This design was run with a modified .lib file in place of the original IHP SG13G2 PDK's. Gate delays, capacitances and power were changed (see the excerpt below), so these are not the results of the original IHP SG13G2. The PDK's .lef, .gds and wire RC files are unchanged.

**src/rtl/system_pkg.sv**
```systemverilog
// Shared types and helpers for the instruction-fetch arbiter.
//  arb_mode_e  : arbitration policy selector (fixed priority / round-robin)
//  core_idx_t  : generic core index, wide enough for up to max_cores_c cores
//  rr_select() : first set bit of valid_vec at or after ptr, scanning upward with wrap
package system_pkg;

    typedef enum logic {
        ARB_FIXED = 1'b0,
        ARB_RR    = 1'b1
    } arb_mode_e;

    localparam int unsigned max_cores_c  = 32;
    localparam int unsigned core_idx_w_c = 5;

    typedef logic [core_idx_w_c-1:0] core_idx_t;

    // Returns ptr when nothing in the first n bits is set; callers qualify with |valid_vec.
    function automatic core_idx_t rr_select(
        input logic [max_cores_c-1:0] valid_vec,
        input core_idx_t              ptr,
        input int unsigned            n
    );
        core_idx_t   res;
        logic        found;
        int unsigned idx;
        res   = ptr;
        found = 1'b0;
        for (int unsigned k = 0; k < max_cores_c; k++) begin
            // ptr < n and k < n, so a single subtraction performs the wrap
            idx = 32'(ptr) + k;
            if (idx >= n) begin
                idx = idx - n;
            end
            if ((k < n) && !found && valid_vec[idx[core_idx_w_c-1:0]]) begin
                found = 1'b1;
                res   = core_idx_w_c'(idx);
            end
        end
        return res;
    endfunction

endpackage

```
**src/rtl/sync_fifo.sv**
```systemverilog
// Synchronous FIFO holding the issuing-core index of each in-flight fetch.
// Ports:
//  clk_i, reset_i  clock, synchronous active-high reset
//  push_i, data_i  write request and data (ignored when full)
//  pop_i, data_o   read request (ignored when empty) and head-of-queue data
//  full_o, empty_o occupancy flags; push and pop in the same cycle are legal
module sync_fifo #(
    parameter int unsigned width_p = 2,
    parameter int unsigned depth_p = 4
) (
    input  logic               clk_i,
    input  logic               reset_i,
    input  logic               push_i,
    input  logic [width_p-1:0] data_i,
    input  logic               pop_i,
    output logic [width_p-1:0] data_o,
    output logic               full_o,
    output logic               empty_o
);

    localparam int unsigned ptr_w = (depth_p > 1) ? $clog2(depth_p) : 1;
    localparam int unsigned cnt_w = $clog2(depth_p + 1);

    logic [width_p-1:0] mem [depth_p];
    logic [ptr_w-1:0]   wr_ptr;
    logic [ptr_w-1:0]   rd_ptr;
    logic [cnt_w-1:0]   count;
    logic               do_push;
    logic               do_pop;

    function automatic logic [ptr_w-1:0] next_ptr(input logic [ptr_w-1:0] p);
        return (p == ptr_w'(depth_p - 1)) ? '0 : p + ptr_w'(1);
    endfunction

    assign full_o  = (count == cnt_w'(depth_p));
    assign empty_o = (count == '0);
    assign do_push = push_i & ~full_o;
    assign do_pop  = pop_i & ~empty_o;
    assign data_o  = mem[rd_ptr];

    // Pointer and occupancy tracking
    always_ff @(posedge clk_i) begin
        if (reset_i) begin
            wr_ptr <= '0;
            rd_ptr <= '0;
            count  <= '0;
        end else begin
            if (do_push) begin
                wr_ptr <= next_ptr(wr_ptr);
            end
            if (do_pop) begin
                rd_ptr <= next_ptr(rd_ptr);
            end
            if (do_push && !do_pop) begin
                count <= count + cnt_w'(1);
            end else if (do_pop && !do_push) begin
                count <= count - cnt_w'(1);
            end
        end
    end

    // Storage needs no reset: entries are only read after being written
    always_ff @(posedge clk_i) begin
        if (do_push) begin
            mem[wr_ptr] <= data_i;
        end
    end

endmodule

```
**src/rtl/instr_fetch_arbiter.sv**
```systemverilog
// Shares one instruction-memory port among num_cores_p core fetch ports.
// Requests are arbitrated (round-robin or fixed priority), held stable while the
// memory stalls, and in-order responses are steered back through an ID FIFO.
// Per-core outstanding counters gate fence.i flush acknowledges.
// Ports:
//  clk_i, reset_i                 clock, synchronous active-high reset
//  instr_valid_i / instr_ready_o  per-core request / grant
//  instr_addr_i                   per-core fetch address
//  instr_valid_o / instr_rdata_o  per-core response valid (one-hot) / data
//  flush_req_i / flush_ack_o      per-core fence.i flush handshake
//  mem_valid_o / mem_ready_i      memory request handshake, mem_addr_o address
//  mem_valid_i / mem_rdata_i      in-order memory response
//  err_o                          sticky: response with nothing outstanding
module instr_fetch_arbiter
    import system_pkg::*;
#(
    parameter int unsigned num_cores_p       = 4,
    parameter int unsigned max_outstanding_p = 4,
    parameter int unsigned rr_mode_p         = 1
) (
    input  logic                        clk_i,
    input  logic                        reset_i,
    input  logic [num_cores_p-1:0]      instr_valid_i,
    output logic [num_cores_p-1:0]      instr_ready_o,
    input  logic [num_cores_p-1:0][31:0] instr_addr_i,
    output logic [num_cores_p-1:0]      instr_valid_o,
    output logic [num_cores_p-1:0][31:0] instr_rdata_o,
    input  logic [num_cores_p-1:0]      flush_req_i,
    output logic [num_cores_p-1:0]      flush_ack_o,
    output logic                        mem_valid_o,
    input  logic                        mem_ready_i,
    output logic [31:0]                 mem_addr_o,
    input  logic                        mem_valid_i,
    input  logic [31:0]                 mem_rdata_i,
    output logic                        err_o
);

    localparam int unsigned idx_w = (num_cores_p > 1) ? $clog2(num_cores_p) : 1;
    localparam int unsigned cnt_w = $clog2(max_outstanding_p + 1);
    localparam arb_mode_e   arb_mode = (rr_mode_p != 0) ? ARB_RR : ARB_FIXED;

    // Registered state and its next values
    logic                               lock;
    logic                               lock_d;
    logic [idx_w-1:0]                   lock_idx;
    logic [idx_w-1:0]                   lock_idx_d;
    logic [idx_w-1:0]                   rr_ptr;
    logic [idx_w-1:0]                   rr_ptr_d;
    logic                               err_q;
    logic                               err_d;
    logic [num_cores_p-1:0][cnt_w-1:0]  outstanding;
    logic [num_cores_p-1:0][cnt_w-1:0]  outstanding_d;

    // Combinational datapath
    logic [num_cores_p-1:0]             eligible;
    logic [max_cores_c-1:0]             elig_wide;
    logic [idx_w-1:0]                   sel;
    logic                               sel_valid;
    logic                               handshake;
    logic                               pop;
    logic                               spurious;
    logic [num_cores_p-1:0]             inc_vec;
    logic [num_cores_p-1:0]             dec_vec;
    logic [idx_w-1:0]                   fifo_head;
    logic                               fifo_full;
    logic                               fifo_empty;

    // Request selection: a held lock overrides arbitration and flush masking
    always_comb begin
        eligible  = instr_valid_i & ~flush_req_i;
        elig_wide = max_cores_c'(eligible);
        if (lock) begin
            sel = lock_idx;
        end else if (arb_mode == ARB_RR) begin
            sel = idx_w'(rr_select(elig_wide, core_idx_w_c'(rr_ptr), num_cores_p));
        end else begin
            sel = idx_w'(rr_select(elig_wide, '0, num_cores_p));
        end
        // Full blocks issue even when a pop lands in the same cycle
        sel_valid = ~fifo_full & (lock | (|eligible));
        handshake = sel_valid & mem_ready_i & ~reset_i;
        pop       = mem_valid_i & ~fifo_empty & ~reset_i;
        spurious  = mem_valid_i & fifo_empty & ~reset_i;
    end

    sync_fifo #(
        .width_p (idx_w),
        .depth_p (max_outstanding_p)
    ) u_id_fifo (
        .clk_i   (clk_i),
        .reset_i (reset_i),
        .push_i  (handshake),
        .data_i  (sel),
        .pop_i   (pop),
        .data_o  (fifo_head),
        .full_o  (fifo_full),
        .empty_o (fifo_empty)
    );

    // State register
    always_ff @(posedge clk_i) begin
        if (reset_i) begin
            lock        <= 1'b0;
            lock_idx    <= '0;
            rr_ptr      <= '0;
            err_q       <= 1'b0;
            outstanding <= '0;
        end else begin
            lock        <= lock_d;
            lock_idx    <= lock_idx_d;
            rr_ptr      <= rr_ptr_d;
            err_q       <= err_d;
            outstanding <= outstanding_d;
        end
    end

    // Next-state: lock, round-robin pointer, sticky error, per-core counters
    always_comb begin
        lock_d        = lock;
        lock_idx_d    = lock_idx;
        rr_ptr_d      = rr_ptr;
        err_d         = err_q;
        outstanding_d = outstanding;
        inc_vec       = '0;
        dec_vec       = '0;

        if (sel_valid && !mem_ready_i) begin
            lock_d     = 1'b1;
            lock_idx_d = sel;
        end else if (handshake) begin
            lock_d = 1'b0;
        end

        if (handshake && (arb_mode == ARB_RR)) begin
            rr_ptr_d = (sel == idx_w'(num_cores_p - 1)) ? '0 : sel + idx_w'(1);
        end

        if (spurious) begin
            err_d = 1'b1;
        end

        // Same-core push and pop cancel; the FIFO bound keeps counters from wrapping
        for (int c = 0; c < int'(num_cores_p); c++) begin
            inc_vec[c] = handshake & (sel == idx_w'(c));
            dec_vec[c] = pop & (fifo_head == idx_w'(c));
            if (inc_vec[c] && !dec_vec[c]) begin
                outstanding_d[c] = outstanding[c] + cnt_w'(1);
            end else if (dec_vec[c] && !inc_vec[c]) begin
                outstanding_d[c] = outstanding[c] - cnt_w'(1);
            end
        end
    end

    // Outputs: zero-latency grant/response steering, all forced low during reset
    always_comb begin
        mem_valid_o   = 1'b0;
        mem_addr_o    = '0;
        instr_ready_o = '0;
        instr_valid_o = '0;
        instr_rdata_o = '0;
        flush_ack_o   = '0;
        err_o         = 1'b0;
        if (!reset_i) begin
            mem_valid_o = sel_valid;
            if (sel_valid) begin
                mem_addr_o         = instr_addr_i[sel];
                instr_ready_o[sel] = mem_ready_i;
            end
            if (pop) begin
                instr_valid_o[fifo_head] = 1'b1;
            end
            for (int c = 0; c < int'(num_cores_p); c++) begin
                instr_rdata_o[c] = mem_rdata_i;
                // A core locked mid-handshake is not drained yet
                flush_ack_o[c]   = flush_req_i[c] & (outstanding[c] == '0)
                                   & ~(lock & (lock_idx == idx_w'(c)));
            end
            err_o = err_q;
        end
    end

endmodule
```
**config.mk**
```make
export PLATFORM = ihp-sg13g2
export DESIGN_NAME = instr_fetch_arbiter
export DESIGN_NICKNAME = d
export VERILOG_FILES = /design/src/rtl/system_pkg.sv /design/src/rtl/sync_fifo.sv /design/src/rtl/instr_fetch_arbiter.sv
export SDC_FILE = /design/constraint.sdc
export NUM_CORES = 1
export LEC_CHECK = 0
export BUFFER_PORTS_ARGS = -buffer_cell sg13g2_buf_4
export CAP_MARGIN = 20
export CORE_ASPECT_RATIO = 1.25
export CORE_UTILIZATION = 40
export CTS_CLUSTER_SIZE = 5
export DETAILED_ROUTE_END_ITERATION = 16
export LIB_FILES = /design/modified/sg13g2_stdcell_typ_1p20V_25C.lib
export PLACE_DENSITY = 0.79
export SLEW_MARGIN = 15
export SYNTH_ARGS = -nofsm -noshare
export SYNTH_HDL_FRONTEND = slang
export SYNTH_SLANG_ARGS = --single-unit
```
**constraint.sdc**
```tcl
create_clock -name clk_i -period 4.4 [get_ports clk_i]
set_clock_uncertainty 0.15 [all_clocks]
set_input_delay 1.32 -clock clk_i [delete_from_list [all_inputs] [get_ports clk_i]]
set_output_delay 1.32 -clock clk_i [all_outputs]
set_load 0.1 [all_outputs]
```
**ihp-sg13g2_excerpts/config.mk**
```make
# Some lines of ihp-sg13g2/config.mk
# The design's config.mk overrides what is set with ?=.
export DONT_USE_CELLS += \
sg13g2_lgcp_1 \
sg13g2_sighold \
sg13g2_slgcp_1 \
sg13g2_dfrbp_2
export MIN_ROUTING_LAYER    ?= Metal2
export MAX_ROUTING_LAYER    ?= Metal5
```
**ihp-sg13g2_excerpts/tech.lef**
```lef
# Some lines of ihp-sg13g2/lef/sg13g2_tech.lef
LAYER Metal1
  TYPE ROUTING ;
  DIRECTION HORIZONTAL ;
  PITCH 0.42 ;
  WIDTH 0.16 ;
END Metal1
LAYER Metal2
  TYPE ROUTING ;
  DIRECTION VERTICAL ;
  PITCH 0.48 ;
  WIDTH 0.20 ;
END Metal2
LAYER Metal3
  TYPE ROUTING ;
  DIRECTION HORIZONTAL ;
  PITCH 0.42 ;
  WIDTH 0.20 ;
END Metal3
LAYER Metal4
  TYPE ROUTING ;
  DIRECTION VERTICAL ;
  PITCH 0.48 ;
  WIDTH 0.20 ;
END Metal4
LAYER Metal5
  TYPE ROUTING ;
  DIRECTION HORIZONTAL ;
  PITCH 0.42 ;
  WIDTH 0.20 ;
END Metal5
# Some lines of ihp-sg13g2/lef/sg13g2_stdcell.lef
SITE CoreSite
  CLASS CORE ;
  SIZE 0.48 BY 3.78 ;
END CoreSite
```
**ihp-sg13g2_excerpts/setRC.tcl**
```tcl
# Some lines of ihp-sg13g2/setRC.tcl
# kohm/um and pF/um, for estimates until the routed wires are extracted.
set_layer_rc -layer Metal2 -resistance 2.53519E-03 -capacitance 1.69121E-04
set_layer_rc -layer Metal3 -resistance 1.54329E-03 -capacitance 1.82832E-04
set_layer_rc -layer Metal4 -resistance 6.31424E-04 -capacitance 1.66454E-04
set_layer_rc -layer Metal5 -resistance 6.84051E-04 -capacitance 8.57431E-05
set_wire_rc -signal -resistance 2.07259E-03 -capacitance 1.73072E-04
set_wire_rc -clock -resistance 2.48603E-03 -capacitance 1.44812E-04
```
**ihp-sg13g2_excerpts/modified/cells.lib**
```liberty
/* Modified .lib (not the original IHP SG13G2 values) */
/* Excerpt of the modified library that the flow read. It holds, for a selection of cell families,
   the type with the most total area after synthesis (run 1). Some cells of the worst setup path
   after synthesis (run 1) are included. Some of that path's arcs have their delay table, with only
   the index points near the path's slews and loads. The other tables are samples, cut to their
   first index points. Other cells, attributes and tables are omitted. */
/* /design/modified/sg13g2_stdcell_typ_1p20V_25C.lib (modified) */
library (sg13g2_stdcell_typ_1p20V_25C) {
  delay_model : table_lookup;
  capacitive_load_unit (1,pf);
  leakage_power_unit : "1pW";
  time_unit : "1ns";
  voltage_unit : "1V";
  nom_voltage : 1.2;
  power_lut_template (POWER_7x7ds1) {
    variable_1 : input_transition_time;
    variable_2 : total_output_net_capacitance;
  }
  lu_table_template (TIMING_DELAY_7x7ds1) {
    variable_1 : input_net_transition;
    variable_2 : total_output_net_capacitance;
  }
  power_lut_template (passive_POWER_7x1ds1) {
    variable_1 : input_transition_time;
  }
  cell (sg13g2_a21oi_1) {
    area : 9.072;
    cell_leakage_power : 113.332;
    pin (Y) {
      direction : "output";
      function : "!((A1*A2)+B1)";
      timing () {
        related_pin : "A1";
        timing_sense : negative_unate;
        timing_type : combinational;
        cell_rise (TIMING_DELAY_7x7ds1) {
          index_1 ("0.0186, 0.0966");
          index_2 ("0.001, 0.0234, 0.039");
          values ( \
            "0.0544158, 0.207295, 0.311734", \
            "0.0842714, 0.244948, 0.349878" \
          );
        }
      }
    }
    pin (A1) {
      direction : "input";
      capacitance : 0.00352629;
    }
    pin (A2) {
      direction : "input";
      capacitance : 0.0035679;
    }
    pin (B1) {
      direction : "input";
      capacitance : 0.0033676;
    }
  }
  cell (sg13g2_and2_1) {
    area : 9.072;
    cell_leakage_power : 83.9421;
    pin (X) {
      direction : "output";
      function : "(A*B)";
      timing () {
        related_pin : "A";
        timing_sense : positive_unate;
        timing_type : combinational;
        cell_rise (TIMING_DELAY_7x7ds1) {
          index_1 ("0.0186, 0.0966");
          index_2 ("0.001, 0.0234, 0.039");
          values ( \
            "0.105413, 0.21478, 0.284268", \
            "0.156595, 0.26751, 0.336876" \
          );
        }
      }
    }
    pin (A) {
      direction : "input";
      capacitance : 0.00294937;
    }
    pin (B) {
      direction : "input";
      capacitance : 0.0029419;
    }
  }
  cell (sg13g2_buf_1) {
    area : 7.2576;
    cell_leakage_power : 87.1504;
    pin (X) {
      direction : "output";
      function : "A";
      timing () {
        related_pin : "A";
        timing_sense : positive_unate;
        timing_type : combinational;
        cell_rise (TIMING_DELAY_7x7ds1) {
          index_1 ("0.0186, 0.0966");
          index_2 ("0.001, 0.0234");
          values ( \
            "0.0621261, 0.144144", \
            "0.103718, 0.186535" \
          );
        }
      }
      internal_power () {
        related_pin : "A";
        rise_power (POWER_7x7ds1) {
          index_1 ("0.0186, 0.0966");
          index_2 ("0.001, 0.0234, 0.039");
          values ( \
            "0.00565728, 0.00606318, 0.00605275", \
            "0.00538862, 0.00572132, 0.00579735" \
          );
        }
      }
    }
    pin (A) {
      direction : "input";
      capacitance : 0.0027387;
    }
  }
  cell (sg13g2_dfrbpq_1) {
    area : 48.9888;
    cell_leakage_power : 311.415;
    pin (Q) {
      direction : "output";
      function : "IQ";
      timing () {
        related_pin : "CLK";
        timing_sense : non_unate;
        timing_type : rising_edge;
        cell_rise (TIMING_DELAY_7x7ds1) {
          index_1 ("0.0186, 0.0966");
          index_2 ("0.001, 0.0234");
          values ( \
            "0.218837, 0.310178", \
            "0.271436, 0.363583" \
          );
        }
      }
    }
    pin (CLK) {
      direction : "input";
      capacitance : 0.00285277;
      internal_power () {
        rise_power (passive_POWER_7x1ds1) {
          index_1 ("0.0186, 0.0966, 0.174");
          values ( \
            "0.0153551, 0.0148181, 0.0148548" \
          );
        }
      }
    }
    pin (D) {
      direction : "input";
      capacitance : 0.00146221;
    }
    pin (RESET_B) {
      direction : "input";
      capacitance : 0.00523926;
    }
    ff (IQ,IQN) {
      clear : "RESET_B'";
      clocked_on : "CLK";
      next_state : "D";
    }
  }
  cell (sg13g2_inv_1) {
    area : 5.4432;
    cell_leakage_power : 45.9923;
    pin (Y) {
      direction : "output";
      function : "!(A)";
      timing () {
        related_pin : "A";
        timing_sense : negative_unate;
        timing_type : combinational;
        cell_rise (TIMING_DELAY_7x7ds1) {
          index_1 ("0.0186, 0.0966");
          index_2 ("0.001, 0.0234, 0.039, 0.0648");
          values ( \
            "0.0306414, 0.126496, 0.190924, 0.297277", \
            "0.0593518, 0.189795, 0.25679, 0.363487" \
          );
        }
      }
    }
    pin (A) {
      direction : "input";
      capacitance : 0.00355564;
    }
  }
  cell (sg13g2_mux4_1) {
    area : 38.1024;
    cell_leakage_power : 516.122;
    pin (X) {
      direction : "output";
      function : "(A0*(!S0*!S1))+(A1*(S0*!S1))+(A2*(!S0*S1))+(A3*(S0*S1))";
      timing () {
        related_pin : "A0";
        timing_sense : positive_unate;
        timing_type : combinational;
        cell_rise (TIMING_DELAY_7x7ds1) {
          index_1 ("0.0186, 0.0966");
          index_2 ("0.001, 0.0234");
          values ( \
            "0.122369, 0.193286", \
            "0.151697, 0.222734" \
          );
        }
      }
      internal_power () {
        related_pin : "S1";
        rise_power (POWER_7x7ds1) {
          index_1 ("0.0186, 0.0966, 0.174");
          index_2 ("0.001, 0.0234, 0.039");
          values ( \
            "0.0106342, 0.011062, 0.0111274", \
            "0.0110537, 0.0115719, 0.011606", \
            "0.0114426, 0.0118346, 0.0119375" \
          );
        }
      }
    }
    pin (A0) {
      direction : "input";
      capacitance : 0.0028937;
    }
    pin (A1) {
      direction : "input";
      capacitance : 0.00287013;
    }
    pin (A2) {
      direction : "input";
      capacitance : 0.00289229;
    }
    pin (A3) {
      direction : "input";
      capacitance : 0.00295652;
    }
    pin (S0) {
      direction : "input";
      capacitance : 0.00857873;
    }
    pin (S1) {
      direction : "input";
      capacitance : 0.00521877;
    }
  }
  cell (sg13g2_nand2_1) {
    area : 7.2576;
    cell_leakage_power : 50.3723;
    pin (Y) {
      direction : "output";
      function : "!(A*B)";
    }
    pin (A) {
      direction : "input";
      capacitance : 0.00300137;
    }
    pin (B) {
      direction : "input";
      capacitance : 0.00309724;
    }
  }
  cell (sg13g2_nand3b_1) {
    area : 12.7008;
    pin (Y) {
      direction : "output";
      function : "!(!A_N*B*C)";
      timing () {
        related_pin : "C";
        timing_sense : negative_unate;
        timing_type : combinational;
        cell_fall (TIMING_DELAY_7x7ds1) {
          index_1 ("0.174, 0.3294, 0.6408");
          index_2 ("0.001, 0.0234");
          values ( \
            "0.134548, 0.333997", \
            "0.165333, 0.393195", \
            "0.205983, 0.491638" \
          );
        }
      }
    }
    pin (A_N) {
      direction : "input";
      capacitance : 0.00231146;
    }
    pin (B) {
      direction : "input";
      capacitance : 0.00309201;
    }
    pin (C) {
      direction : "input";
      capacitance : 0.00310943;
    }
  }
  cell (sg13g2_nor2b_1) {
    area : 9.072;
    cell_leakage_power : 136.771;
    pin (Y) {
      direction : "output";
      function : "!(A+!B_N)";
    }
    pin (A) {
      direction : "input";
      capacitance : 0.00333277;
    }
    pin (B_N) {
      direction : "input";
      capacitance : 0.00258316;
    }
  }
  cell (sg13g2_nor4_1) {
    area : 10.8864;
    pin (Y) {
      direction : "output";
      function : "!(A+B+C+D)";
      timing () {
        related_pin : "D";
        timing_sense : negative_unate;
        timing_type : combinational;
        cell_rise (TIMING_DELAY_7x7ds1) {
          index_1 ("0.0186, 0.0966");
          index_2 ("0.0648, 0.108, 0.18");
          values ( \
            "1.28204, 2.06768, 3.3768", \
            "1.32433, 2.11074, 3.42054" \
          );
        }
      }
    }
    pin (A) {
      direction : "input";
      capacitance : 0.00340489;
    }
    pin (B) {
      direction : "input";
      capacitance : 0.00342342;
    }
    pin (C) {
      direction : "input";
      capacitance : 0.00338846;
    }
    pin (D) {
      direction : "input";
      capacitance : 0.00322915;
    }
  }
  cell (sg13g2_o21ai_1) {
    area : 9.072;
    cell_leakage_power : 124.107;
    pin (Y) {
      direction : "output";
      function : "!((A1+A2)*B1)";
      timing () {
        related_pin : "A1";
        timing_sense : negative_unate;
        timing_type : combinational;
        cell_rise (TIMING_DELAY_7x7ds1) {
          index_1 ("0.0186, 0.0966, 0.174");
          index_2 ("0.001, 0.0234, 0.039");
          values ( \
            "0.0802098, 0.268352, 0.397181", \
            "0.114418, 0.307238, 0.436406", \
            "0.136661, 0.340518, 0.470159" \
          );
        }
      }
    }
    pin (A1) {
      direction : "input";
      capacitance : 0.00357384;
    }
    pin (A2) {
      direction : "input";
      capacitance : 0.00354104;
    }
    pin (B1) {
      direction : "input";
      capacitance : 0.00340221;
    }
  }
  cell (sg13g2_or2_1) {
    area : 9.072;
    cell_leakage_power : 133.278;
    pin (X) {
      direction : "output";
      function : "(A+B)";
      timing () {
        related_pin : "A";
        timing_sense : positive_unate;
        timing_type : combinational;
        cell_rise (TIMING_DELAY_7x7ds1) {
          index_1 ("0.0186, 0.0966");
          index_2 ("0.001, 0.0234");
          values ( \
            "0.0868047, 0.188405", \
            "0.144037, 0.246443" \
          );
        }
      }
    }
    pin (A) {
      direction : "input";
      capacitance : 0.00222187;
    }
    pin (B) {
      direction : "input";
      capacitance : 0.00206741;
    }
  }
  cell (sg13g2_tiehi) {
    area : 7.2576;
    cell_leakage_power : 31.3557;
    pin (L_HI) {
      direction : "output";
      function : "1";
    }
  }
  cell (sg13g2_xnor2_1) {
    area : 14.5152;
    cell_leakage_power : 231.773;
    pin (Y) {
      direction : "output";
      function : "!(A^B)";
      timing () {
        related_pin : "A";
        timing_sense : non_unate;
        timing_type : combinational;
        cell_rise (TIMING_DELAY_7x7ds1) {
          index_1 ("0.0186, 0.0966, 0.174");
          index_2 ("0.001, 0.0234, 0.039");
          values ( \
            "0.0549401, 0.188279, 0.27911", \
            "0.0827572, 0.220769, 0.311968", \
            "0.100038, 0.248831, 0.340817" \
          );
        }
      }
    }
    pin (A) {
      direction : "input";
      capacitance : 0.00567801;
    }
    pin (B) {
      direction : "input";
      capacitance : 0.00513919;
    }
  }
}
```
(results with the modified .lib)
### Use of the excerpt's cells after synthesis (run 1)

Instances and area
* dfrbpq_1: count 35, total area 1714.6 um^2
* mux4_1: count 34, total area 1295.5 um^2
* buf_1: count 111, total area 805.6 um^2
* nor2b_1: count 37, total area 335.7 um^2
* and2_1: count 35, total area 317.5 um^2
* nand2_1: count 23, total area 166.9 um^2
* xnor2_1: count 10, total area 145.2 um^2
* a21oi_1: count 14, total area 127.0 um^2
* o21ai_1: count 14, total area 127.0 um^2
* inv_1: count 14, total area 76.2 um^2
* nand3b_1: count 5, total area 63.5 um^2
* nor4_1: count 3, total area 32.7 um^2
* or2_1: count 3, total area 27.2 um^2
* tiehi: count 1, total area 7.3 um^2
* other types (25): count 119, total area 1364.4 um^2
* total: count 458, total area 6606.2 um^2

### Slew, load and delay along the worst setup path after synthesis (run 1)

No wires, ideal clock.

* kind: input to output
* input arrival: 1.3200 ns

Arc by arc
* inv_1: arc A to Y, edge in and out fall to rise, input transition 0.0000 ns, load capacitance 0.0281 pF, cell delay 0.1308 ns
* nand3b_1: arc C to Y, edge in and out rise to fall, input transition 0.1758 ns, load capacitance 0.0031 pF, cell delay 0.1539 ns
* nor4_1: arc D to Y, edge in and out fall to rise, input transition 0.0861 ns, load capacitance 0.1000 pF, cell delay 1.9593 ns

* arrival: 3.5640 ns
* required time: 2.9300 ns
* path slack: -0.6340 ns

(results with the modified .lib)
==> results of run 1 <==
-- cell families after synthesis --
kind of cell / after synthesis / share of synthesized area (%)
and+or+nand+nor: 190 / 26.7
AOI/OAI and AO/OA: 39 / 6.01
other: 1 / 0.110
buffers and inverters: 137 / 16.1
DFF: 35 / 26.0
muxes: 45 / 22.7
xor gates and xnor gates: 11 / 2.42
-- state kept, by name (all words and copies together) (netlist names), named ones only --
name / count
outstanding: 12
u_id_fifo.wr_ptr: 2
err_q: 1
lock: 1
u_id_fifo.mem: 8
lock_idx: 2
u_id_fifo.rd_ptr: 2
rr_ptr: 2
u_id_fifo.count: 3
-- cells in the final DEF (no fill, tap or decap), drive strengths merged --
cell type,instances
buf,423
nor2b,42
nor2,36
dfrbpq,35
tiehi,35
and2,35
mux4,34
nand2,23
inv,15
a21oi,15
o21ai,14
nand2b,14
mux2,11
xnor2,10
nand4,7
nor3,7
nand3,6
nor4,6
a21o,5
nand3b,5
a221oi,3
or2,3
or3,3
a22oi,2
and3,2
and4,1
xor2,1
-- where the power goes --
part           switching [mW]  total, mW  internal (mW)
clock network          0.0985      0.268          0.169
logic                   0.522      0.948          0.426
registers              0.0144      0.661          0.647
total                   0.635       1.88           1.24
-- per-stage QoR --
step	TNS [ns]	hold WS [ns]	total power [mW]
2_1_floorplan	-51.35	0.220	1.31
3_3_place_gp	-1.90	0.232	1.54
3_5_place_dp	-2.25	0.241	1.55
4_1_cts	-0.0598	0.255	1.85
5_1_grt	-1.66	0.267	1.92
6_report	0	0.253	1.88
-- worst max-delay path by stage --
stage,slack (ns),start,endpoint,depth (start not counted)
after floorplan,-0.52,reset_i,instr_rdata_o[127],4
final,0.02,instr_valid_i[3],mem_addr_o[5],10
after detailed placement,-0.1,instr_valid_i[0],mem_addr_o[14],10
after global routing,-0.07,instr_valid_i[3],mem_addr_o[3],10
after CTS,-0.02,instr_valid_i[3],mem_addr_o[0],10
after global placement,-0.10,instr_valid_i[0],mem_addr_o[12],10
-- per-layer routing --
| metal | part of all wire, % | wire length, microns | vias to the layer above | track usage [%] |
|---|---|---|---|---|
| Metal2 | 47 | 12200 | 1888 | 29.2 |
| Metal4 | 2.0 | 535 | 2 | 0.102 |
| Metal1 | - | - | 2155 | - |
| Metal3 | 51 | 13400 | 91 | 22.7 |
| Metal5 | 0.10 | 27 | - | 0 |
-- layout make-up --
cell class / count / area [sq um] / area share [%]
Clock buffer: 14 / 258 / 2.07
Inverter: 15 / 87.1 / 0.701
Multi-Input combinational cell: 285 / 3910 / 31.5
Sequential cell: 35 / 1710 / 13.8
Tie cell: 35 / 254 / 2.04
Timing Repair Buffer: 409 / 6190 / 49.9
-- worst register-to-register path, delay by kind of cell (launching register included) --
family / cells / stage delay, ns
AO/OA/AOI/OAI: 2 / 0.36
flip-flops: 1 / 0.35
AND/OR/NAND/NOR: 4 / 0.78
buffers and inverters: 4 / 0.65
-- what timing repair did --
action	4_1_cts	5_1_grt
setup buffers	7	6
gates cloned	0	0
gates resized for setup	35	23
endpoints found under the setup margin	34	36
pin swaps	4	18
==> flow_summary.rst, run 1 <==
.. list-table::
   :header-rows: 1

   * - Metric
     - Value
   * - Area Growth Syn to Fin
     - 88.0%
   * - Post-synthesis instance area
     - 6610 sq um
   * - Core region area
     - 16,000 sq um
   * - Horizontal die dimension
     - 150 microns
   * - Synthesis warning total
     - 1
   * - Remaining DRCs
     - 0
   * - Pre-CTS setup slack
     - -0.0954 ns
   * - Endpoint with the worst hold slack
     - u_id_fifo.mem[2][0]$_DFFE_PP_
   * - Utilization of the core after routing
     - 77.7%
   * - CTS tree
     - done
   * - Arrival time reported for the critical path endpoint
     - 2.91 ns
   * - Reg2Reg Depth
     - 10
   * - Ratio of cells with drive above 1 in the final layout
     - 55.1%
   * - GR Overflow Total
     - 0
   * - Std-Cell Rows
     - 37
   * - Total Wirelength
     - 26,100 microns
   * - Worst reg2reg setup slack
     - 1.94 ns
   * - RR Endpoint
     - u_id_fifo.mem[1][0]$_DFFE_PP_
   * - Wire per inst
     - 32.9 microns
   * - Routed vias/inst
     - 5.22
   * - Tap cell count
     - 0
   * - Cell area power density
     - 151 nW/um^2
   * - Bufs on Longest Clock Path
     - 2
   * - Final period util
     - 99.6%
   * - Number of ports placed on the die boundary
     - 346
   * - Final count of hold timing violations
     - 0
   * - Element type at the critical path start
     - input pin
   * - DIE AREA
     - 26,800 sq um
   * - Instance area after placement
     - 11,500 sq um
   * - Achievable Freq
     - 228 MHz
   * - Post-synth top flop
     - sg13g2_dfrbpq_1
   * - Slew Limit Headroom
     - 83.5%
   * - Initial DRC Count
     - 195
   * - Max-fanout violation count
     - 0
   * - Hold buffer count at cts
     - 0
   * - Share of the synthesized area in the top cell type
     - 26.0%
   * - Cell accounting for the most synthesized area
     - sg13g2_dfrbpq_1
   * - Top cells by instance count after synthesis
     - sg13g2_buf_1 (111), sg13g2_nor2b_1 (37), sg13g2_and2_1 (35), sg13g2_dfrbpq_1 (35), sg13g2_mux4_1 (34)
   * - Reg-to-reg critical path startpoint
     - u_id_fifo.count[0]$_SDFFE_PP0P_
   * - Final ANT Viol Nets
     - 0
   * - CP cell instances
     - buf_16, nor2b_2, o21ai_1, a221oi_1, nor2_2, buf_8, buf_16, mux4_1, and2_2, buf_8
   * - Final number of setup-violating endpoints
     - 0
   * - Number of fill cells in the layout
     - 609
   * - Result of the run
     - completed
   * - GRT Resource Usage Total
     - 12.8%
   * - Final standard cell count with taps included and fillers excluded
     - 793
   * - Setup CP Type
     - in2out
   * - Clock transition at path regs
     - 0.03 ns
   * - Crit end category
     - primary output
   * - Height of the die
     - 179 microns
   * - Clock sink count
     - 35
   * - First-pass GRT wire length
     - 36,800 microns
   * - Largest fanout on the critical path
     - 8
   * - Avg Inst Size Synth
     - 14.4 sq um
   * - Shortest clock period the worst path allows after layout
     - 4.38 ns
   * - Via count of the first global-routing pass
     - 4,441
   * - Slowest stage delay, CP
     - 0.25 ns
   * - Antenna diode count
     - 0
   * - Count of input and output buffers
     - 345
   * - Most numerous cell in the Yosys netlist
     - sg13g2_buf_1
   * - Number of synthesized register bits
     - 35
   * - Largest net degree at the start of global routing
     - 9
   * - Sequential share of the synthesized area
     - 26.0%
   * - Root buffer selected by CTS
     - sg13g2_buf_8
   * - Number of antenna violations at the first check in global routing
     - 0
   * - RSZ-0062 raised after global routing
     - true
   * - Placed wire-length estimate
     - 22,400 microns
   * - Number of vias after detailed routing
     - 4,136
   * - Max VDD drop
     - 0.00250 V
   * - Number of H-tree levels
     - 3
   * - Critical path buffers and inverters
     - 4
   * - Worst-Margin Slew
     - 0.413 ns
   * - Leakage power of the design
     - 274 nW
   * - Max-cap violations
     - 0
   * - Final standard cell area without fillers
     - 12,400 sq um
   * - Leading post-synthesis cells by cell area
     - sg13g2_dfrbpq_1 (26%), sg13g2_mux4_1 (20%), sg13g2_buf_1 (12%)
   * - Hold Crit Depth
     - 1
   * - Data required time of the critical path
     - 2.93 ns
   * - Initial cell density of the core
     - 41.3%
   * - Nets
     - 962
   * - Clock insertion delay at the later pin of the skew report
     - 0.23 ns
   * - CP delay by family, top
     - buffers and inverters
   * - Final Max Tran Viols
     - 0
   * - Placer's final routability congestion estimate
     - 0.676
   * - Slowest CP cell
     - sg13g2_a221oi_1
   * - Number of iterations in the first detailed-routing pass
     - 4
   * - Number of clock buffers inserted by TritonCTS
     - 9
   * - Cell Count Post-Placement
     - 766
   * - Number of unique standard cell types used by synthesis
     - 39
   * - Worst hold-check path type
     - reg2reg
   * - Startpoint of the tightest hold check path
     - u_id_fifo.mem[2][0]$_DFFE_PP_
   * - Minimum setup slack in the final design
     - 0.0184 ns
   * - Cell count after synthesis
     - 458
(Power assumes the default switching activity.)
==> inputs of run 2 (changes only) <==
Settings changed: CORE_UTILIZATION 40 to 42, PLACE_DENSITY 0.79 to 0.83.
(results with the modified .lib)
==> run 2 against run 1 <==
The flow now finishes with violations (negative setup slack). Utilization grew 2.9 points. Sequential power about the same. Total power shrank 4.8%. Critical path type unchanged. Critical endpoint is now mem_addr_o[25]. Largest power group unchanged.
==> flow_summary.rst, run 2 (synthesized netlist as in run 1, its figures left out) <==
.. list-table::
   :header-rows: 1

   * - Metric
     - Value
   * - Count of input and output buffers
     - 345
   * - Crit end category
     - primary output
   * - Hold Crit Depth
     - 1
   * - Final standard cell count with taps included and fillers excluded
     - 795
   * - Root buffer selected by CTS
     - sg13g2_buf_4
   * - CP delay by family, top
     - buffers and inverters
   * - Worst-Margin Slew
     - 0.426 ns
   * - Largest net degree at the start of global routing
     - 9
   * - Bufs on Longest Clock Path
     - 2
   * - Largest registers
     - outstanding (12), u_id_fifo.mem (8), u_id_fifo.count (3)
   * - Arrival time reported for the critical path endpoint
     - 3.05 ns
   * - Data required time of the critical path
     - 2.93 ns
   * - Number of antenna violations at the first check in global routing
     - 0
   * - Instance area after placement
     - 11,500 sq um
   * - CTS tree
     - done
   * - CP dominant cell by count
     - sg13g2_buf_16
   * - Result of the run
     - finished with violations
   * - Startpoint of the tightest hold check path
     - u_id_fifo.mem[0][0]$_DFFE_PP_
   * - CP cell instances
     - buf_16, nor2b_2, o21ai_1, a221oi_1, nor2_2, buf_8, buf_16, buf_16, mux4_1, and2_2, buf_8
   * - Total Wirelength
     - 27,600 microns
   * - Number of clock buffers inserted by TritonCTS
     - 9
   * - Slowest CP cell
     - sg13g2_a221oi_1
   * - Multi-input gate area
     - 3910 sq um
   * - Largest fanout on the critical path
     - 8
   * - Shortest clock period the worst path allows after layout
     - 4.52 ns
   * - Flip-flop count of the largest register after layout
     - 12
   * - Hold buffer count at cts
     - 0
   * - Wire per inst
     - 34.7 microns
   * - Most common cell after layout, fill and taps aside
     - sg13g2_buf_4
   * - Worst reg2reg setup slack
     - 1.88 ns
   * - Slowest stage delay, CP
     - 0.27 ns
   * - Pre-CTS setup slack
     - -0.460 ns
   * - Final Max Tran Viols
     - 0
   * - Violations in the final reports
     - negative setup slack
   * - Reg area
     - 1710 sq um
   * - Final number of setup-violating endpoints
     - 29
   * - Initial DRC Count
     - 261
   * - Minimum setup slack in the final design
     - -0.118 ns
   * - Max-fanout violation count
     - 0
   * - Clock transition at path regs
     - 0.05 ns
   * - Horizontal die dimension
     - 147 microns
   * - Slew Limit Headroom
     - 83.0%
   * - DIE AREA
     - 25,800 sq um
   * - Number of fill cells in the layout
     - 557
   * - Utilization of the core after routing
     - 80.7%
   * - Max-cap violations
     - 0
   * - Cell area power density
     - 146 nW/um^2
   * - Initial cell density of the core
     - 43.4%
   * - Final ANT Viol Nets
     - 0
   * - Element type at the critical path start
     - input pin
   * - Setup CP Type
     - in2out
   * - RR Endpoint
     - outstanding[2]$_SDFFE_PP0P_
   * - Final period util
     - 103%
   * - Number of vias after detailed routing
     - 4,307
   * - Startpoint of the worst setup timing path
     - instr_valid_i[3]
   * - Nets
     - 964
   * - Max VDD drop
     - 0.00378 V
   * - Final standard cell area without fillers
     - 12,300 sq um
   * - Leakage power of the design
     - 249 nW
   * - Cell Count Post-Placement
     - 764
   * - Tot Pwr
     - 1.79 mW
   * - Via count of the first global-routing pass
     - 4,427
   * - GR Overflow Total
     - 0
   * - Achievable Freq
     - 221 MHz
   * - First-pass GRT wire length
     - 38,300 microns
   * - Critical path buffers and inverters
     - 5
   * - Number of H-tree levels
     - 3
   * - Routed vias/inst
     - 5.42
   * - Most flop-heavy register
     - outstanding
   * - Clock sink count
     - 35
   * - Tap cell count
     - 0
   * - Final count of hold timing violations
     - 0
   * - Std-Cell Rows
     - 36
   * - Reg-to-reg critical path startpoint
     - rr_ptr[1]$_SDFFE_PP0P_
   * - Worst hold-check path type
     - reg2reg
   * - Antenna diode count
     - 0
   * - Endpoint with the worst hold slack
     - u_id_fifo.mem[0][0]$_DFFE_PP_
   * - Remaining DRCs
     - 0
   * - Area Growth Syn to Fin
     - 85.9%
   * - RSZ-0062 raised after global routing
     - true
   * - GRT Resource Usage Total
     - 14.0%
   * - Height of the die
     - 175 microns
   * - Reg2Reg Depth
     - 11
   * - Clock insertion delay at the later pin of the skew report
     - 0.31 ns
   * - Number of iterations in the first detailed-routing pass
     - 5
   * - Leading cell types in the layout, fill and taps excluded
     - sg13g2_buf_4 (323), sg13g2_buf_8 (44), sg13g2_buf_1 (44)
   * - Placed wire-length estimate
     - 22,900 microns
   * - Number of ports placed on the die boundary
     - 346
   * - Core region area
     - 15,200 sq um
   * - Placer's final routability congestion estimate
     - 0.750
   * - Ratio of cells with drive above 1 in the final layout
     - 54.8%
run 2: cell count changes in the layout (fill, tap and decap cells not counted):
cell / before / now
sg13g2_a21oi_1: 12 / 13
sg13g2_buf_8: 57 / 44
sg13g2_inv_4: 1 / 0
sg13g2_buf_16: 5 / 4
sg13g2_inv_2: 0 / 1
sg13g2_a21oi_2: 3 / 2
sg13g2_buf_1: 42 / 44
sg13g2_buf_4: 309 / 323
run 2: metrics by stage:
stage               hold WS [ns]  TNS (ns)
floorplan                  0.220    -51.35
global placement           0.233    -0.959
detailed placement         0.244     -5.25
CTS                        0.266    -0.958
global route               0.280     -3.57
finish                     0.262     -1.57
run 2: layout make-up:
type,instances,share of cell area (%)
inverters,15,0.680
repair buffers,411,50.0
multi-input cells,285,31.8
flip-flops and latches,35,14.0
tie cells,35,2.07
clock buffers,14,1.43
run 2: where the power goes:
group	switching [mW]	internal [mW]
Sequential	0.0145	0.644
Combinational	0.528	0.421
Clock	0.0833	0.0951
Total	0.626	1.16
run 2: per-layer routing:
metal	vias up	wire length, microns	global-route usage, %
Metal4	0	924	0.671
Metal3	124	13700	23.6
Metal5	-	0	0
Metal2	2020	13000	32.8
Metal1	2163	-	-
run 2: worst reg2reg max path: stages, from the launching register on:
cell	delay, ns
sg13g2_dfrbpq_1	0.32
sg13g2_inv_1	0.15
sg13g2_o21ai_1	0.18
sg13g2_a221oi_1	0.16
sg13g2_buf_1	0.13
sg13g2_buf_1	0.13
sg13g2_nand3b_1	0.21
sg13g2_buf_4	0.17
sg13g2_buf_1	0.10
sg13g2_nor4_2	0.22
sg13g2_or3_1	0.20
sg13g2_and3_1	0.21
run 2: worst max-delay path by stage:
stage,endpoint,cells past startpoint
global placement,mem_addr_o[1],10
floorplan,instr_rdata_o[127],4
global route,mem_addr_o[18],11
finish,mem_addr_o[25],11
CTS,mem_addr_o[24],11
detailed placement,mem_addr_o[28],10
run 2: timing repair:
| item | CTS | global route |
|---|---|---|
| resized for setup | 45 | 9 |
| setup endpoints to repair | 33 | 36 |
| pin swaps | 7 | 4 |
| setup buffers | 9 | 9 |
==> inputs of run 3 (changes only) <==
Settings changed: CORE_UTILIZATION 42 to 43, PLACE_DENSITY 0.83 to 0.84, SYNTH_HIERARCHICAL from default to 1.
(results with the modified .lib)
==> run 3 against run 2 <==
The run still ends with negative setup slack unresolved. Count of clock-buffer cells in the layout did not move. Critical path depth fell by 1. Die area fell by 1.4%. Design area rose by 2.8%. First-iteration DRC count rose by 11%. Area after synthesis rose by 0.49%. Non-clock buffer count rose by 12. Flip-flop and latch count did not move. Worst setup slack got worse by 0.071 ns. Critical path type unchanged. Critical endpoint is now mem_addr_o[26].
==> flow_summary.rst, run 3 <==
.. list-table::
   :header-rows: 1

   * - Metric
     - Value
   * - Result of the run
     - finished with violations
   * - Violations in the final reports
     - negative setup slack
   * - Number of fill cells in the layout
     - 515
   * - Internal Dissipation
     - 1.14 mW
   * - Remaining DRCs
     - 0
   * - Clock transition at path regs
     - 0.06 ns
   * - Total Wirelength
     - 28,500 microns
   * - Largest fanout on the critical path
     - 8
   * - Share of power burned in the clock network
     - 10.3%
   * - CTS tree
     - done
   * - Achievable Freq
     - 218 MHz
   * - Reg area
     - 1710 sq um
   * - Final standard cell count with taps included and fillers excluded
     - 810
   * - Top cells by instance count after synthesis
     - sg13g2_buf_1 (106), sg13g2_nor2b_1 (42), sg13g2_and2_1 (39)
   * - Via count of the first global-routing pass
     - 4,266
   * - Ratio of cells with drive above 1 in the final layout
     - 56.2%
   * - First-pass GRT wire length
     - 37,100 microns
   * - Share of the synthesized area in the top cell type
     - 25.8%
   * - CP cell instances
     - buf_16, nor2b_2, o21ai_1, a221oi_1, a21oi_2, buf_8, buf_8, mux4_1, and2_2, buf_8
   * - Horizontal die dimension
     - 146 microns
   * - Post-synth top flop
     - sg13g2_dfrbpq_1
   * - Clock sink count
     - 35
   * - CP dominant cell by count
     - sg13g2_buf_8
   * - Tap cell count
     - 0
   * - Multi-input gate area
     - 3920 sq um
   * - Switching power share of the total
     - 34.6%
   * - Largest registers
     - outstanding (12), u_id_fifo/mem (8), u_id_fifo/count (3)
   * - Area Growth Syn to Fin
     - 90.2%
   * - Slowest stage delay, CP
     - 0.28 ns
   * - Flip-flop count of the largest register after layout
     - 12
   * - Final ANT Viol Nets
     - 0
   * - Share of the synthesized area in compound gates (AO/OA/AOI/OAI)
     - 6.15%
   * - Parity-gate share of the synthesized area counting xor and xnor cells
     - 2.41%
   * - Part of the total power dissipated in sequential elements
     - 36.7%
   * - Number of antenna violations at the first check in global routing
     - 0
   * - Slowest CP cell
     - sg13g2_a221oi_1
   * - Core region area
     - 15,000 sq um
   * - Largest net degree at the start of global routing
     - 9
   * - Worst hold-check path type
     - reg2reg
   * - CP delay by family, top
     - compound AO/OA/AOI/OAI gates
   * - Leading cell types in the layout, fill and taps excluded
     - sg13g2_buf_4 (323), sg13g2_buf_8 (48), sg13g2_buf_1 (44)
   * - Max-fanout violation count
     - 0
   * - Bufs on Longest Clock Path
     - 2
   * - Combinational cell fraction of total power
     - 53.0%
   * - Count of input and output buffers
     - 345
   * - Number of iterations in the first detailed-routing pass
     - 4
   * - Antenna diode count
     - 0
   * - Most common cell after layout, fill and taps aside
     - sg13g2_buf_4
   * - Number of ports placed on the die boundary
     - 346
   * - Nets
     - 979
   * - Initial DRC Count
     - 289
   * - Proportion of synthesized area in mux cells
     - 23.9%
   * - Slew Limit Headroom
     - 82.9%
   * - Leakage power of the design
     - 239 nW
   * - Clock insertion delay at the later pin of the skew report
     - 0.31 ns
   * - Element type at the critical path start
     - input pin
   * - Number of synthesized register bits
     - 35
   * - Initial cell density of the core
     - 44.2%
   * - Final number of setup-violating endpoints
     - 33
   * - Cell area power density
     - 139 nW/um^2
   * - GRT Resource Usage Total
     - 13.5%
   * - Shortest clock period the worst path allows after layout
     - 4.59 ns
   * - Arrival time reported for the critical path endpoint
     - 3.12 ns
   * - Number of clock buffers inserted by TritonCTS
     - 9
   * - Worst-Margin Slew
     - 0.428 ns
   * - Placed wire-length estimate
     - 23,000 microns
   * - Net Switching
     - 0.606 mW
   * - Fin Setup TNS
     - -4.01 ns
   * - Critical path buffers and inverters
     - 4
   * - Std-Cell Rows
     - 36
   * - Final period util
     - 104%
   * - Most numerous cell in the Yosys netlist
     - sg13g2_buf_1
   * - Number of H-tree levels
     - 3
   * - GR Overflow Total
     - 0
   * - Cell accounting for the most synthesized area
     - sg13g2_dfrbpq_1
   * - Height of the die
     - 174 microns
   * - Setup CP Type
     - in2out
   * - Final Max Tran Viols
     - 0
   * - Number of vias after detailed routing
     - 4,461
   * - Data required time of the critical path
     - 2.93 ns
   * - Max VDD drop
     - 0.00278 V
   * - Root buffer selected by CTS
     - sg13g2_buf_4
   * - Final count of hold timing violations
     - 0
   * - Cell Count Post-Placement
     - 778
   * - Synthesis warning total
     - 4
   * - Dominant combinational cell family by area after synthesis
     - simple AND/OR/NAND/NOR gates
   * - Crit end category
     - primary output
   * - Wire per inst
     - 35.2 microns
   * - Avg Inst Size Synth
     - 14.4 sq um
   * - Placer's final routability congestion estimate
     - 0.647
   * - Number of unique standard cell types used by synthesis
     - 39
   * - Area fraction in and, or, nand and nor cells after synthesis
     - 25.1%
   * - Sequential share of the synthesized area
     - 25.8%
   * - RSZ-0062 raised after global routing
     - true
   * - DIE AREA
     - 25,400 sq um
   * - Max-cap violations
     - 0
   * - Hold buffer count at cts
     - 0
   * - Routed vias/inst
     - 5.51
   * - Post-synthesis instance area
     - 6640 sq um
   * - Leading post-synthesis cells by cell area
     - sg13g2_dfrbpq_1 (26%), sg13g2_mux4_1 (20%), sg13g2_buf_1 (12%)
   * - Minimum setup slack in the final design
     - -0.189 ns
   * - Most flop-heavy register
     - outstanding
   * - Cell count after synthesis
     - 460
==> run 3: per-layer routing <==
metal	routed length (microns)	GRT usage [%]
Metal5	16	0
Metal4	1080	0.0359
Metal3	12600	21.1
Metal2	14800	34.4
==> run 3: final cells by class <==
type                       instances  area share (%)
timing repair buffer             423            50.8
multi-input combinational        282            31.1
clock buffer                      14            1.39
tie                               35            2.01
inverter                          21            1.12
sequential                        35            13.6
==> run 3: through the flow <==
| step | total power, mW | hold slack (ns) | area (sq um) | utilization (%) | setup slack [ns] |
|---|---|---|---|---|---|
| 4_1_cts | 1.71 | 0.264 | 12300 | 82.0 | -0.0574 |
| 5_1_grt | 1.79 | 0.270 | 12600 | 84.0 | -0.247 |
| 2_1_floorplan | 1.25 | 0.220 | 7100 | - | -0.433 |
| 6_report | 1.75 | 0.262 | 12600 | 84.0 | -0.189 |
| 3_5_place_dp | 1.49 | 0.239 | 11700 | 77.9 | -0.148 |
| 3_3_place_gp | 1.48 | 0.232 | 11700 | 77.9 | -0.131 |
==> run 3: logic make-up (layout without fill, tap and decap cells) <==
| group | count (synthesis) | after routing |
|---|---|---|
| compound gates | 40 | 40 |
| flops | 35 | 35 |
| buf+inv | 141 | 458 |
| xor+xnor | 11 | 11 |
| mux | 50 | 50 |
| simple gates | 181 | 181 |
| other cells | 2 | 35 |
==> run 3: path summary, 6_finish.rpt <==
kind	to	from	slack, ns	cells past startpoint
max	mem_addr_o[26]	instr_valid_i[3]	-0.19	10
min	u_id_fifo/mem[0][1]$_DFFE_PP_	u_id_fifo/mem[0][1]$_DFFE_PP_	0.26	1
max reg2reg	outstanding[10]$_SDFFE_PP0P_	u_id_fifo/count[0]$_SDFFE_PP0P_	1.70	13
min reg2reg	u_id_fifo/mem[0][1]$_DFFE_PP_	u_id_fifo/mem[0][1]$_DFFE_PP_	0.26	1
==> run 3: power groups by stage <==
stage	Sequential [mW]	Clock, mW	Combinational, mW
finish	0.642	0.180	0.928
global route	0.642	0.198	0.951
CTS	0.641	0.182	0.887
detailed placement	0.651	0	0.841
global placement	0.650	0	0.830
floorplan	0.647	0	0.607
==> run 3: repair_timing <==
| item | 4_1_cts | 5_1_grt |
|---|---|---|
| resized for setup | 42 | 21 |
| setup endpoints to repair | 34 | 35 |
| cloned | 0 | 0 |
| pin swaps | 6 | 11 |
| endpoints found under the hold margin | 0 | 0 |
| setup buffers | 7 | 11 |
